`config.mk`:
```
export PLATFORM = asap7
export DESIGN_NAME = rx_decode_ctrl_flat
export DESIGN_NICKNAME = d
export VERILOG_FILES = /design/src/rtl/rx_decode_ctrl_if.sv /design/src/rtl/rx_decode_ctrl.sv /design/src/flat_wrapper.sv
export SDC_FILE = /design/constraint.sdc
export NUM_CORES = 1
export LEC_CHECK = 0
export ABC_CLOCK_PERIOD_IN_PS = 379
export BUFFER_PORTS_ARGS = -buffer_cell BUFx4_ASAP7_75t_R
export CAP_MARGIN = 0
export CORE_ASPECT_RATIO = 0.7
export CORE_MARGIN = 2
export CORE_UTILIZATION = 38
export CORNER = BC
export DETAILED_ROUTE_END_ITERATION = 8
export GPL_TIMING_DRIVEN = 0
export PLACE_DENSITY = 0.58
export SLEW_MARGIN = 10
export SYNTH_ARGS = -nofsm -noshare
export SYNTH_HDL_FRONTEND = slang
export SYNTH_SLANG_ARGS = --single-unit
```
`constraint.sdc`:
```
# times in ps, capacitances in fF
create_clock -name clk -period 379 [get_ports clk]
set_input_delay 18.95 -clock clk [delete_from_list [all_inputs] [get_ports clk]]
set_output_delay 18.95 -clock clk [all_outputs]
set_load 1 [all_outputs]
```
`src/rtl/rx_decode_ctrl_if.sv`:
```
// rx_decode_ctrl_if: protocol-FSM and decode-path signals of the receive sequencer
interface rx_decode_ctrl_if #(parameter int CNT_W = 10);
  logic rx_enable;
  logic expect_data;
  logic sync_det;
  logic bit_valid;
  logic eop_det;
  logic PID_error;
  logic bs_decoder_wait;
  logic crc_done;
  logic crc_ok;
  logic start_decode;
  logic end_decode;
  logic rc_PIDerror;
  logic abort;
  logic pkt_done;
  logic pkt_ok;
  logic [1:0] pkt_type;
  logic [CNT_W-1:0] bit_cnt;
  logic busy;
  modport master (
    input rx_enable, expect_data, sync_det, bit_valid, eop_det, PID_error, bs_decoder_wait, crc_done, crc_ok,
    output start_decode, end_decode, rc_PIDerror, abort, pkt_done, pkt_ok, pkt_type, bit_cnt, busy
  );
  modport slave (
    output rx_enable, expect_data, sync_det, bit_valid, eop_det, PID_error, bs_decoder_wait, crc_done, crc_ok,
    input start_decode, end_decode, rc_PIDerror, abort, pkt_done, pkt_ok, pkt_type, bit_cnt, busy
  );
endinterface

```
`src/rtl/rx_decode_ctrl.sv`:
```
// rx_decode_ctrl: sequences one received packet through unstuff/decode/CRC and issues a single verdict
module rx_decode_ctrl #(
  parameter int TIMEOUT  = 255,
  parameter int MAX_BITS = 536,
  parameter int CNT_W    = 10
) (
  input logic clk,
  input logic rst,
  rx_decode_ctrl_if.master bus
);
  typedef enum logic [2:0] {IDLE, ARM, RECV, CHECK, PIDACK, DONE, FAIL} state_t;
  localparam logic [CNT_W-1:0] TO_LAST = CNT_W'(TIMEOUT - 1);
  localparam logic [CNT_W-1:0] MAX = CNT_W'(MAX_BITS);
  state_t state, next;
  logic [CNT_W-1:0] tcnt, bit_cnt;
  logic is_data, crc_seen, crc_good, to_hit, over, len_ok, abort_nx;
  assign to_hit = tcnt == TO_LAST;
  assign over = bus.bit_valid && bit_cnt == MAX;
  assign len_ok = is_data ? (bit_cnt >= CNT_W'(24) && bit_cnt[2:0] == 3'd0 && bit_cnt <= MAX) : bit_cnt == CNT_W'(8);
  assign bus.bit_cnt = bit_cnt;
  assign bus.busy = state != IDLE;
  always_comb begin
    next = state;
    abort_nx = 1'b0;
    bus.start_decode = 1'b0;
    bus.end_decode = 1'b0;
    case (state)
      IDLE: next = bus.rx_enable ? ARM : IDLE;
      ARM: begin
        next = bus.sync_det ? RECV : to_hit ? FAIL : ARM;
        abort_nx = !bus.sync_det && to_hit;
      end
      RECV: begin
        bus.start_decode = bus.bit_valid && bit_cnt == '0;
        bus.end_decode = bus.eop_det;
        next = bus.eop_det ? CHECK : over ? FAIL : RECV;
        abort_nx = !bus.eop_det && over;
      end
      CHECK: begin
        next = bus.PID_error ? PIDACK : (bus.bs_decoder_wait && (!is_data || crc_seen)) ? DONE : to_hit ? FAIL : CHECK;
        abort_nx = next == FAIL;
      end
      PIDACK: next = FAIL;
      default: next = IDLE;
    endcase
  end
  always_ff @(posedge clk) begin
    if (rst) begin
      state <= IDLE;
      tcnt <= '0;
      bit_cnt <= '0;
      is_data <= 1'b0;
      crc_seen <= 1'b0;
      crc_good <= 1'b0;
      bus.rc_PIDerror <= 1'b0;
      bus.abort <= 1'b0;
      bus.pkt_done <= 1'b0;
      bus.pkt_ok <= 1'b0;
      bus.pkt_type <= 2'b00;
    end else begin
      state <= next;
      tcnt <= next != state ? '0 : tcnt + 1'b1;
      if (state == IDLE && bus.rx_enable) begin
        is_data <= bus.expect_data;
        bit_cnt <= '0;
        crc_seen <= 1'b0;
        crc_good <= 1'b0;
      end
      if (state == RECV && bus.bit_valid && !bus.eop_det && !over)
        bit_cnt <= bit_cnt + 1'b1;
      if ((state == RECV || state == CHECK) && bus.crc_done) begin
        crc_seen <= 1'b1;
        crc_good <= bus.crc_ok;
      end
      bus.rc_PIDerror <= next == PIDACK;
      bus.abort <= abort_nx;
      bus.pkt_done <= next == DONE || next == FAIL;
      if (next == DONE) begin
        bus.pkt_ok <= len_ok && (!is_data || crc_good);
        bus.pkt_type <= {1'b1, is_data};
      end
      if (next == FAIL) begin
        bus.pkt_ok <= 1'b0;
        bus.pkt_type <= abort_nx ? 2'b00 : {1'b1, is_data};
      end
    end
  end
endmodule

```
`src/flat_wrapper.sv`:
```
// flat-port wrapper written by rule: the top's interface ports become plain ports
module rx_decode_ctrl_flat 
#(
  parameter int TIMEOUT  = 255,
  parameter int MAX_BITS = 536,
  parameter int CNT_W    = 10
)
  (clk, rst, bus_rx_enable, bus_expect_data, bus_sync_det, bus_bit_valid, bus_eop_det, bus_PID_error, bus_bs_decoder_wait, bus_crc_done, bus_crc_ok, bus_start_decode, bus_end_decode, bus_rc_PIDerror, bus_abort, bus_pkt_done, bus_pkt_ok, bus_pkt_type, bus_bit_cnt, bus_busy);
  rx_decode_ctrl_if #(.CNT_W(CNT_W)) bus_i ();
  input logic clk;
  input logic rst;
  input wire logic [$bits(bus_i.rx_enable)-1:0] bus_rx_enable;
  input wire logic [$bits(bus_i.expect_data)-1:0] bus_expect_data;
  input wire logic [$bits(bus_i.sync_det)-1:0] bus_sync_det;
  input wire logic [$bits(bus_i.bit_valid)-1:0] bus_bit_valid;
  input wire logic [$bits(bus_i.eop_det)-1:0] bus_eop_det;
  input wire logic [$bits(bus_i.PID_error)-1:0] bus_PID_error;
  input wire logic [$bits(bus_i.bs_decoder_wait)-1:0] bus_bs_decoder_wait;
  input wire logic [$bits(bus_i.crc_done)-1:0] bus_crc_done;
  input wire logic [$bits(bus_i.crc_ok)-1:0] bus_crc_ok;
  output wire logic [$bits(bus_i.start_decode)-1:0] bus_start_decode;
  output wire logic [$bits(bus_i.end_decode)-1:0] bus_end_decode;
  output wire logic [$bits(bus_i.rc_PIDerror)-1:0] bus_rc_PIDerror;
  output wire logic [$bits(bus_i.abort)-1:0] bus_abort;
  output wire logic [$bits(bus_i.pkt_done)-1:0] bus_pkt_done;
  output wire logic [$bits(bus_i.pkt_ok)-1:0] bus_pkt_ok;
  output wire logic [$bits(bus_i.pkt_type)-1:0] bus_pkt_type;
  output wire logic [$bits(bus_i.bit_cnt)-1:0] bus_bit_cnt;
  output wire logic [$bits(bus_i.busy)-1:0] bus_busy;
  assign bus_i.rx_enable = bus_rx_enable;
  assign bus_i.expect_data = bus_expect_data;
  assign bus_i.sync_det = bus_sync_det;
  assign bus_i.bit_valid = bus_bit_valid;
  assign bus_i.eop_det = bus_eop_det;
  assign bus_i.PID_error = bus_PID_error;
  assign bus_i.bs_decoder_wait = bus_bs_decoder_wait;
  assign bus_i.crc_done = bus_crc_done;
  assign bus_i.crc_ok = bus_crc_ok;
  assign bus_start_decode = bus_i.start_decode;
  assign bus_end_decode = bus_i.end_decode;
  assign bus_rc_PIDerror = bus_i.rc_PIDerror;
  assign bus_abort = bus_i.abort;
  assign bus_pkt_done = bus_i.pkt_done;
  assign bus_pkt_ok = bus_i.pkt_ok;
  assign bus_pkt_type = bus_i.pkt_type;
  assign bus_bit_cnt = bus_i.bit_cnt;
  assign bus_busy = bus_i.busy;
  rx_decode_ctrl #(.TIMEOUT(TIMEOUT), .MAX_BITS(MAX_BITS), .CNT_W(CNT_W)) u_core (.clk(clk), .rst(rst), .bus(bus_i));
endmodule
```
==> results of run 1 <==
==> worst max-delay path: stages (launching register included) <==
cell,delay [ps]
DFFHQNx1,51
OR3x2,34
OR2x2,22
OR3x2,29
OR3x2,29
OR2x2,19
XOR2x2,25
AND2x4,13
==> power groups by stage <==
stage          Sequential (mW)  Clock, mW  Combinational, mW
2_1_floorplan            0.143          0             0.0489
3_3_place_gp             0.144          0             0.0623
3_5_place_dp             0.144          0             0.0620
4_1_cts                  0.138     0.0886             0.0630
5_1_grt                  0.139     0.0924             0.0660
6_report                 0.138     0.0874             0.0626
==> flip-flops by register name (all words and copies together), names as in the netlist <==
register                flops
u_core.bus.bit_cnt         10
u_core.tcnt                10
u_core.state                3
u_core.bus.pkt_ok           1
u_core.bus.pkt_done         1
u_core.is_data              1
u_core.crc_seen             1
u_core.bus.pkt_type         2
u_core.bus.abort            1
u_core.bus.rc_PIDerror      1
u_core.crc_good             1
==> cell usage after synthesis, types with 2 or more instances <==
master / count / area share, %
AND2x2: 10 / 3.4
BUFx6f: 2 / 1.1
NOR3x1: 2 / 1.2
NAND2x1: 22 / 7.4
OA211x2: 3 / 1.3
AND4x1: 4 / 1.6
OR4x1: 10 / 3.9
OR3x1: 12 / 4.0
DFFHQNx1: 32 / 36
OAI21x1: 3 / 1.3
NOR2x1: 5 / 1.7
OR2x2: 6 / 2.0
AND3x1: 16 / 5.4
BUFx3: 2 / 0.67
INVx1: 29 / 4.9
OA21x2: 7 / 2.7
XOR2x2: 2 / 1.2
AO221x1: 2 / 1.1
AOI21x1: 10 / 4.5
AOI211x1: 3 / 2.0
AO21x1: 13 / 4.4
BUFx2: 3 / 0.84
OR3x2: 3 / 1.2
==> cell type report <==
cell class	instances	area, sq um	area share [%]
sequential	32	9.33	29.8
inverter	31	1.40	4.47
multi-input combinational	143	14.6	46.7
clock inverter	1	0.0729	0.233
tap	50	1.46	4.65
clock buffer	7	0.671	2.14
timing repair buffer	31	3.08	9.82
buffer	7	0.685	2.19
==> layer usage <==
| metal | track usage (%) | vias to the layer above | wire length [microns] | part of all wire, % |
|---|---|---|---|---|
| M6 | 0 | 0 | 0 | 0 |
| M4 | 1.49 | 22 | 36 | 6.8 |
| M1 | - | 800 | - | - |
| M5 | 1.59 | 0 | 21 | 4.0 |
| M2 | 11.8 | 996 | 270 | 51 |
| M7 | 0 | - | 0 | 0 |
| M3 | 6.21 | 80 | 199 | 38 |
==> stage by stage <==
stage,utilization [%],setup slack [ps],area (sq um),cells
final,47.2,148,31.3,302
after detailed placement,45.8,148,30.4,291
after CTS,47.2,150,31.3,302
after global placement,45.8,148,30.4,291
after floorplan,-,155,26.1,213
after global routing,47.2,143,31.3,302
==> logic make-up (layout without fill, tap and decap cells) <==
logic type             after synthesis  in the layout  share of synthesized area, %
AO/OA/AOI/OAI                       41             41                          17.4
XOR/XNOR                             2              2                          1.23
buffers and inverters               38             77                          8.00
flip-flops                          32             32                          35.8
AND/OR/NAND/NOR                    100            100                          37.5
==> final timing paths <==
kind	end
max	u_core.tcnt[9]$_SDFF_PP0_
min	u_core.bus.bit_cnt[8]$_SDFFE_PP0P_
min reg2reg	u_core.bus.pkt_type[1]$_SDFFE_PP0P_
max reg2reg	u_core.tcnt[9]$_SDFF_PP0_
==> impl_metrics.py, run 1 <==
metrics = {
    "setup_path": {
        "ff2ff_path_depth": 7,
        "worstSetupPathType": "flip-flop to flip-flop",
        "endpoint_kind": "flip-flop",
        "startpoint_type": "flip-flop",
        "cp-startpoint": "u_core.tcnt[0]$_SDFF_PP0_",
        "path_max_fanout": 5,
        "r2r-start": "u_core.tcnt[0]$_SDFF_PP0_",
        "crit_required_ps": 410,
        "arrival_ps": 261,
        "regToRegSetupSlack_ps": 148,
    },
    "logic_synthesis": {
        "yosysSeqAreaShare_pct": 35.8,
        "syn_inst": 213,
        "yosysWarnings": 1,
        "async_reset_ff_share_pct": 0,
        "ys.flop_type": "DFFHQNx1",
        "syn_area_sq_um": 26.1,
        "synth-seq-cells": 32,
        "synth_cell_type_count": 35,
        "synth_area_per_cell_sq_um": 0.122,
        "syn_nets": 224,
    },
    "detailed_routing": {
        "num_vias": 1898,
        "drtAntennaViolNets": 0,
        "wl_microns": 528,
        "drt-initial-drc-count": 52,
        "drcViolationCount": 0,
        "dr.pass1.iters": 4,
        "vias_per_cell": 6.28,
        "wl_per_cell_microns": 1.75,
    },
    "floorplan": {
        "die_h_microns": 10.9,
        "rows": 25,
        "dieArea_sq_um": 152,
        "core_area_sq_um": 66.3,
        "start_util_pct": 39.3,
        "pin_count": 30,
        "fp.dieW_microns": 13.9,
    },
    "layout": {
        "final_cell_mix": "32 x DFFHQNx1, 29 x INVx1, 28 x BUFx4",
        "antennaDiodeCount": 0,
        "layout-drive-gt1-share_pct": 34.5,
        "final_nets": 262,
        "area_growth_syn_to_layout_pct": 20.3,
        "fillers": 365,
        "layout_commonest_cell": "DFFHQNx1",
    },
    "clocking": {
        "ctsHoldBuffers": 3,
        "cts_setup_buffers": 0,
        "clock_sinks": 32,
        "clkTransAtPathRegs_ps": 25,
        "cts_buffers": 5,
        "cts_resized": 0,
        "tritoncts": "built",
        "cts_buffer_depth": 2,
        "insertion_delay_ps": 38,
        "clockRootBuffer": "BUFx2",
        "htree_num_levels": 2,
    },
    "timing": {
        "tightestPinTransition_ps": 49.9,
        "slew-limit-headroom_pct": 84.4,
        "final-hold-violation-count": 0,
        "period_share_pct": 60.8,
        "grt_setup_unrepaired": "false",
        "fmax_ghz": 4.34,
        "finalSetupViolCount": 0,
        "hold_ws_ps": 8.93,
        "slew_viol_final": 0,
        "skew_ps": 3.43,
        "setup-tns-final_ps": 0,
        "min_period_ps": 231,
    },
    "global_routing": {
        "grt.total_usage_pct": 4.28,
        "grt_max_degree": 11,
        "grt_pass1_vias": 1708,
        "grt_overflow_total": 0,
        "grt_pass1_wl_microns": 853,
    },
    "pwr": {
        "p_leak_nw": 20.7,
        "power_density_nw_per_um2": 9200,
        "sw_frac_of_total_pct": 29.1,
        "p_switching_uw": 83.7,
        "p_total_uw": 288,
        "pwr-share-seq_pct": 48.0,
        "power_frac_clock_pct": 30.3,
        "pwr-share-comb_pct": 21.7,
        "ir_drop_mv": 2.53,
        "internal_power_uw": 204,
    },
    "worst_hold_path": {
        "hp-start": "rst",
        "hold_depth": 4,
        "hold_class": "input port to flip-flop",
    },
    "run": {
        "maxCapViolations": 0,
    },
    "placement": {
        "dpl.hpwl_microns": 414,
        "place.gp.congestion": 0.543,
        "port_buffers": 28,
    },
    "outcome": {
        "status": "finished, final reports clean",
    },
}
Power figures use the tool's default switching activity.
==> run 2, diff against run 1 <==
--- a/config.mk
+++ b/config.mk
@@ -5,7 +5,7 @@
 export SDC_FILE = /design/constraint.sdc
 export NUM_CORES = 1
 export LEC_CHECK = 0
-export ABC_CLOCK_PERIOD_IN_PS = 379
+export ABC_CLOCK_PERIOD_IN_PS = 200
 export BUFFER_PORTS_ARGS = -buffer_cell BUFx4_ASAP7_75t_R
 export CAP_MARGIN = 0
 export CORE_ASPECT_RATIO = 0.7
@@ -14,7 +14,7 @@
 export CORNER = BC
 export DETAILED_ROUTE_END_ITERATION = 8
 export GPL_TIMING_DRIVEN = 0
-export PLACE_DENSITY = 0.58
+export PLACE_DENSITY = 0.6
 export SLEW_MARGIN = 10
 export SYNTH_ARGS = -nofsm -noshare
 export SYNTH_HDL_FRONTEND = slang
==> constraint.sdc (replaced) <==
# times in ps, capacitances in fF
create_clock -name clk -period 200 [get_ports clk]
set_input_delay 10 -clock clk [delete_from_list [all_inputs] [get_ports clk]]
set_output_delay 10 -clock clk [all_outputs]
set_load 1 [all_outputs]
==> impl_metrics.py, run 2 (synthesis gave the netlist of run 1 again) <==
metrics = {
    "layout": {
        "antennaDiodeCount": 0,
        "fillers": 366,
        "final_util_pct": 52.3,
        "final_cell_mix": "28 x INVx1, 28 x DFFHQNx1, 27 x BUFx4",
        "final_nets": 288,
        "area_growth_syn_to_layout_pct": 33.2,
        "layout-drive-gt1-share_pct": 45.0,
        "final_cells": 328,
        "top_regs": "u_core.bus.bit_cnt x10, u_core.tcnt x10, u_core.state x3",
    },
    "placement": {
        "dpl.hpwl_microns": 401,
        "placed_cells": 291,
        "port_buffers": 28,
        "place.gp.congestion": 0.536,
    },
    "clocking": {
        "clockRootBuffer": "BUFx2",
        "cts_buffers": 5,
        "clkTransAtPathRegs_ps": 23,
        "clock_sinks": 32,
        "insertion_delay_ps": 37,
        "htree_num_levels": 2,
        "cts_buffer_depth": 2,
        "tritoncts": "built",
    },
    "setup_path": {
        "startpoint_type": "flip-flop",
        "path_max_fanout": 3,
        "crit_required_ps": 231,
        "worstSetupPathType": "flip-flop to flip-flop",
        "endpoint_kind": "flip-flop",
        "arrival_ps": 236,
    },
    "timing": {
        "slew-limit-headroom_pct": 84.4,
        "period_share_pct": 103,
        "setup_ws_ps": -5.17,
        "setup-tns-final_ps": -28.7,
        "grt_setup_unrepaired": "true",
        "fmax_ghz": 4.87,
        "final-hold-violation-count": 0,
        "min_period_ps": 205,
        "slew_viol_final": 0,
        "skew_ps": 3.04,
        "hold_ws_ps": 0.958,
        "finalSetupViolCount": 11,
        "tightestPinTransition_ps": 49.9,
    },
    "global_routing": {
        "grt_overflow_total": 0,
        "grt.total_usage_pct": 4.33,
        "grt_pass1_wl_microns": 872,
        "grt_max_degree": 11,
        "grt_pass1_vias": 1814,
    },
    "run": {
        "maxCapViolations": 0,
    },
    "floorplan": {
        "start_util_pct": 39.3,
        "rows": 25,
        "fp.dieW_microns": 13.9,
        "core_area_sq_um": 66.3,
        "pin_count": 30,
        "dieArea_sq_um": 152,
        "die_h_microns": 10.9,
    },
    "outcome": {
        "status": "complete, but fails checks",
        "violations": "setup timing",
    },
    "detailed_routing": {
        "drcViolationCount": 0,
        "num_vias": 2036,
        "wl_m3_microns": 230,
        "dr.pass1.iters": 3,
        "wl_per_cell_microns": 1.68,
        "wl_microns": 552,
        "drtAntennaViolNets": 0,
        "vias_per_cell": 6.21,
        "top_layer_used": "M5",
        "wl_m4_microns": 42,
        "drt-initial-drc-count": 59,
        "wl_m2_microns": 263,
    },
    "pwr": {
        "power_density_nw_per_um2": 17700,
        "p_leak_nw": 25.5,
        "ir_drop_mv": 5.37,
    },
    "worst_hold_path": {
        "hold_class": "input port to flip-flop",
    },
}
run 2: changes by cell type in the layout (fill, tap and decap cells not counted), moves of 4 or more:
cell	delta
BUFx3	+22
BUFx6f	+4
DFFHQNx2	+4
DFFHQNx1	-4
run 2: final cells by class:
cell class                      instances  area [sq um]  area share (%)
Sequential cell                        32          9.39            27.1
Buffer                                  7         0.802            2.31
Tap cell                               50          1.46            4.20
Timing Repair Buffer                   57          5.48            15.8
Multi-Input combinational cell        143          15.2            43.7
Clock buffer                            8         0.948            2.73
Inverter                               31          1.44            4.16
run 2: final timing paths:
check | startpoint | to | slack, ps | cells past startpoint
worst max-delay path | u_core.tcnt[0]$_SDFF_PP0_ | u_core.tcnt[9]$_SDFF_PP0_ | -5 | 7
worst max register to register | u_core.tcnt[0]$_SDFF_PP0_ | u_core.tcnt[9]$_SDFF_PP0_ | -5 | 7
worst min-delay path | rst | u_core.bus.bit_cnt[8]$_SDFFE_PP0P_ | 1 | 4
worst min register to register | u_core.bus.pkt_type[1]$_SDFFE_PP0P_ | u_core.bus.pkt_type[1]$_SDFFE_PP0P_ | 36 | 1
run 2: layer usage:
metal / track usage [%] / vias up
M1: - / 851
M2: 10.9 / 1079
M6: 0 / 0
M7: 0 / -
M4: 1.91 / 19
M3: 7.32 / 87
M5: 0.980 / 0
run 2: stage by stage:
step	cell area, sq um	setup WS (ps)	power [mW]
finish	34.7	-5.17	0.615
detailed placement	30.6	-27.1	0.390
floorplan	26.3	-20.2	0.365
global route	34.7	-8.60	0.633
CTS	34.1	-6.61	0.610
global placement	30.6	-26.6	0.390
run 2: critical path, stage by stage, from the launching register on:
cell	delay [ps]
DFFHQNx2	47
OR3x2	27
OR2x2	18
OR3x2	24
OR3x2	26
OR2x2	19
XOR2x2	24
AND2x4	13
run 2: report_power, final:
| group | switching, mW | total [mW] | internal, mW |
|---|---|---|---|
| registers | 0.00591 | 0.260 | 0.254 |
| clock network | 0.0866 | 0.199 | 0.113 |
| logic | 0.0723 | 0.155 | 0.0831 |
run 2: repair_timing:
item,in CTS,in global routing
resized for setup,16,6
hold endpoints to repair,5,0
endpoints found under the setup margin,19,18
setup buffers,19,6
hold buffers,3,0
gates cloned,1,0
pin swaps,21,13
==> run 3, diff against run 2 <==
--- a/config.mk
+++ b/config.mk
@@ -5,7 +5,7 @@
 export SDC_FILE = /design/constraint.sdc
 export NUM_CORES = 1
 export LEC_CHECK = 0
-export ABC_CLOCK_PERIOD_IN_PS = 200
+export ABC_CLOCK_PERIOD_IN_PS = 190
 export BUFFER_PORTS_ARGS = -buffer_cell BUFx4_ASAP7_75t_R
 export CAP_MARGIN = 0
 export CORE_ASPECT_RATIO = 0.7
@@ -14,7 +14,7 @@
 export CORNER = BC
 export DETAILED_ROUTE_END_ITERATION = 8
 export GPL_TIMING_DRIVEN = 0
-export PLACE_DENSITY = 0.6
+export PLACE_DENSITY = 0.58
 export SLEW_MARGIN = 10
 export SYNTH_ARGS = -nofsm -noshare
 export SYNTH_HDL_FRONTEND = slang
==> constraint.sdc (replaced) <==
# times in ps, capacitances in fF
create_clock -name clk -period 190 [get_ports clk]
set_input_delay 9.5 -clock clk [delete_from_list [all_inputs] [get_ports clk]]
set_output_delay 9.5 -clock clk [all_outputs]
set_load 1 [all_outputs]
==> impl_metrics.py, run 3 (synthesis gave the netlist of run 1 again) <==
metrics = {
    "outcome": {
        "status": "complete, but fails checks",
        "violations": "setup timing",
    },
    "detailed_routing": {
        "vias_per_cell": 6.29,
        "wl_per_cell_microns": 1.74,
        "wl_microns": 586,
        "drt-initial-drc-count": 47,
        "num_vias": 2114,
        "drtAntennaViolNets": 0,
        "drcViolationCount": 0,
        "dr.pass1.iters": 3,
    },
    "layout": {
        "final_nets": 296,
        "layout-drive-gt1-share_pct": 47.9,
        "antennaDiodeCount": 0,
        "top_regs": "u_core.bus.bit_cnt x10, u_core.tcnt x10, u_core.state x3",
        "final_cell_mix": "28 x BUFx3, 28 x DFFHQNx1, 27 x INVx1, 27 x BUFx4, 18 x NAND2x1",
        "area_growth_syn_to_layout_pct": 37.3,
    },
    "floorplan": {
        "core_area_sq_um": 66.3,
        "fp.dieW_microns": 13.9,
        "rows": 25,
        "start_util_pct": 39.3,
        "die_h_microns": 10.9,
        "dieArea_sq_um": 152,
        "pin_count": 30,
    },
    "clocking": {
        "clockRootBuffer": "BUFx2",
        "htree_num_levels": 2,
        "cts_buffers": 5,
        "insertion_delay_ps": 38,
        "tritoncts": "built",
        "cts_buffer_depth": 2,
        "clkTransAtPathRegs_ps": 23,
        "clock_sinks": 32,
    },
    "timing": {
        "grt_setup_unrepaired": "true",
        "fmax_ghz": 4.72,
        "setup-tns-final_ps": -245,
        "hold_ws_ps": 2.67,
        "slew_viol_final": 0,
        "setup_ws_ps": -22.1,
        "skew_ps": 3.17,
        "slew-limit-headroom_pct": 84.4,
        "tightestPinTransition_ps": 49.9,
        "min_period_ps": 212,
        "finalSetupViolCount": 26,
        "final-hold-violation-count": 0,
        "period_share_pct": 112,
    },
    "global_routing": {
        "grt_pass1_wl_microns": 918,
        "grt_overflow_total": 0,
        "grt.total_usage_pct": 4.67,
        "grt_pass1_vias": 1912,
        "grt_max_degree": 11,
    },
    "pwr": {
        "power_frac_clock_pct": 24.9,
        "pwr-share-seq_pct": 46.2,
        "ir_drop_mv": 6.69,
        "pwr-share-comb_pct": 28.9,
        "p_leak_nw": 27.4,
        "internal_power_uw": 420,
        "power_density_nw_per_um2": 16600,
        "sw_frac_of_total_pct": 29.4,
        "p_switching_uw": 174,
    },
    "setup_path": {
        "arrival_ps": 243,
        "crit_required_ps": 221,
        "startpoint_type": "flip-flop",
        "path_max_fanout": 4,
        "worstSetupPathType": "flip-flop to flip-flop",
        "endpoint_kind": "flip-flop",
    },
    "placement": {
        "place.gp.congestion": 0.575,
        "port_buffers": 28,
        "dpl.hpwl_microns": 415,
    },
    "worst_hold_path": {
        "hold_class": "input port to flip-flop",
    },
    "run": {
        "maxCapViolations": 0,
    },
}
## run 3: changes by cell type in the layout (fill, tap and decap cells not counted), sizes merged
| cell | before | now |
|---|---|---|
| BUF | 72 | 80 |
## run 3: routing by layer
metal | global-route usage [%] | up-vias | wire length [microns]
M2 | 11.8 | 1116 | 280
M6 | 0 | 0 | 0
M4 | 1.78 | 22 | 37
M3 | 7.83 | 108 | 251
M5 | 1.38 | 0 | 16
M7 | 0 | - | 0
M1 | - | 868 | -
## run 3: layout make-up
| class | instances | area [sq um] |
|---|---|---|
| inverters | 31 | 1.47 |
| multi-input cells | 143 | 15.5 |
| repair buffers | 65 | 6.47 |
| plain buffers | 7 | 0.816 |
| clock buffers | 8 | 0.627 |
| flip-flops and latches | 32 | 9.39 |
| well taps | 50 | 1.46 |
| fillers | 360 | 30.6 |
## run 3: worst max-delay path, cell delays in order, from the launching register on
cell and delay [ps]:
DFFHQNx2 47, OR3x2 28, OR2x2 18, OR3x2 28
OR3x2 28, OR2x2 19, XOR2x2 24, AND2x4 13
## run 3: through the flow
stage	instances	total power, mW	util [%]	cell area (sq um)	worst slack, ps
5_1_grt	336	0.610	53.9	35.8	-25.1
3_5_place_dp	291	0.412	46.3	30.7	-37.2
6_report	336	0.594	53.9	35.8	-22.1
4_1_cts	325	0.587	51.5	34.2	-21.8
3_3_place_gp	291	0.412	46.3	30.7	-37.5
2_1_floorplan	213	0.385	-	26.4	-30.2
## run 3: what timing repair did
action,in CTS,in global routing
setup buffers,22,11
endpoints found under the setup margin,26,27
pin swaps,23,35
hold buffers,3,0
endpoints found under the hold margin,5,0
gates cloned,1,0
resized for setup,13,14
## run 3: worst paths after layout
kind	depth (start not counted)	endpoint	startpoint	slack, ps
hold / removal	4	u_core.crc_good$_SDFFE_PP0P_	bus_crc_ok	3
hold reg to reg	1	u_core.bus.pkt_type[1]$_SDFFE_PP0P_	u_core.bus.pkt_type[1]$_SDFFE_PP0P_	36
setup / recovery	7	u_core.tcnt[9]$_SDFF_PP0_	u_core.tcnt[0]$_SDFF_PP0_	-22
setup reg to reg	7	u_core.tcnt[9]$_SDFF_PP0_	u_core.tcnt[0]$_SDFF_PP0_	-22
## run 3: power by group through the flow
stage | sequential [mW] | combinational [mW] | clock, mW
global placement | 0.287 | 0.126 | 0
floorplan | 0.286 | 0.0996 | 0
global route | 0.275 | 0.178 | 0.157
finish | 0.275 | 0.171 | 0.148
CTS | 0.274 | 0.163 | 0.150
detailed placement | 0.287 | 0.125 | 0
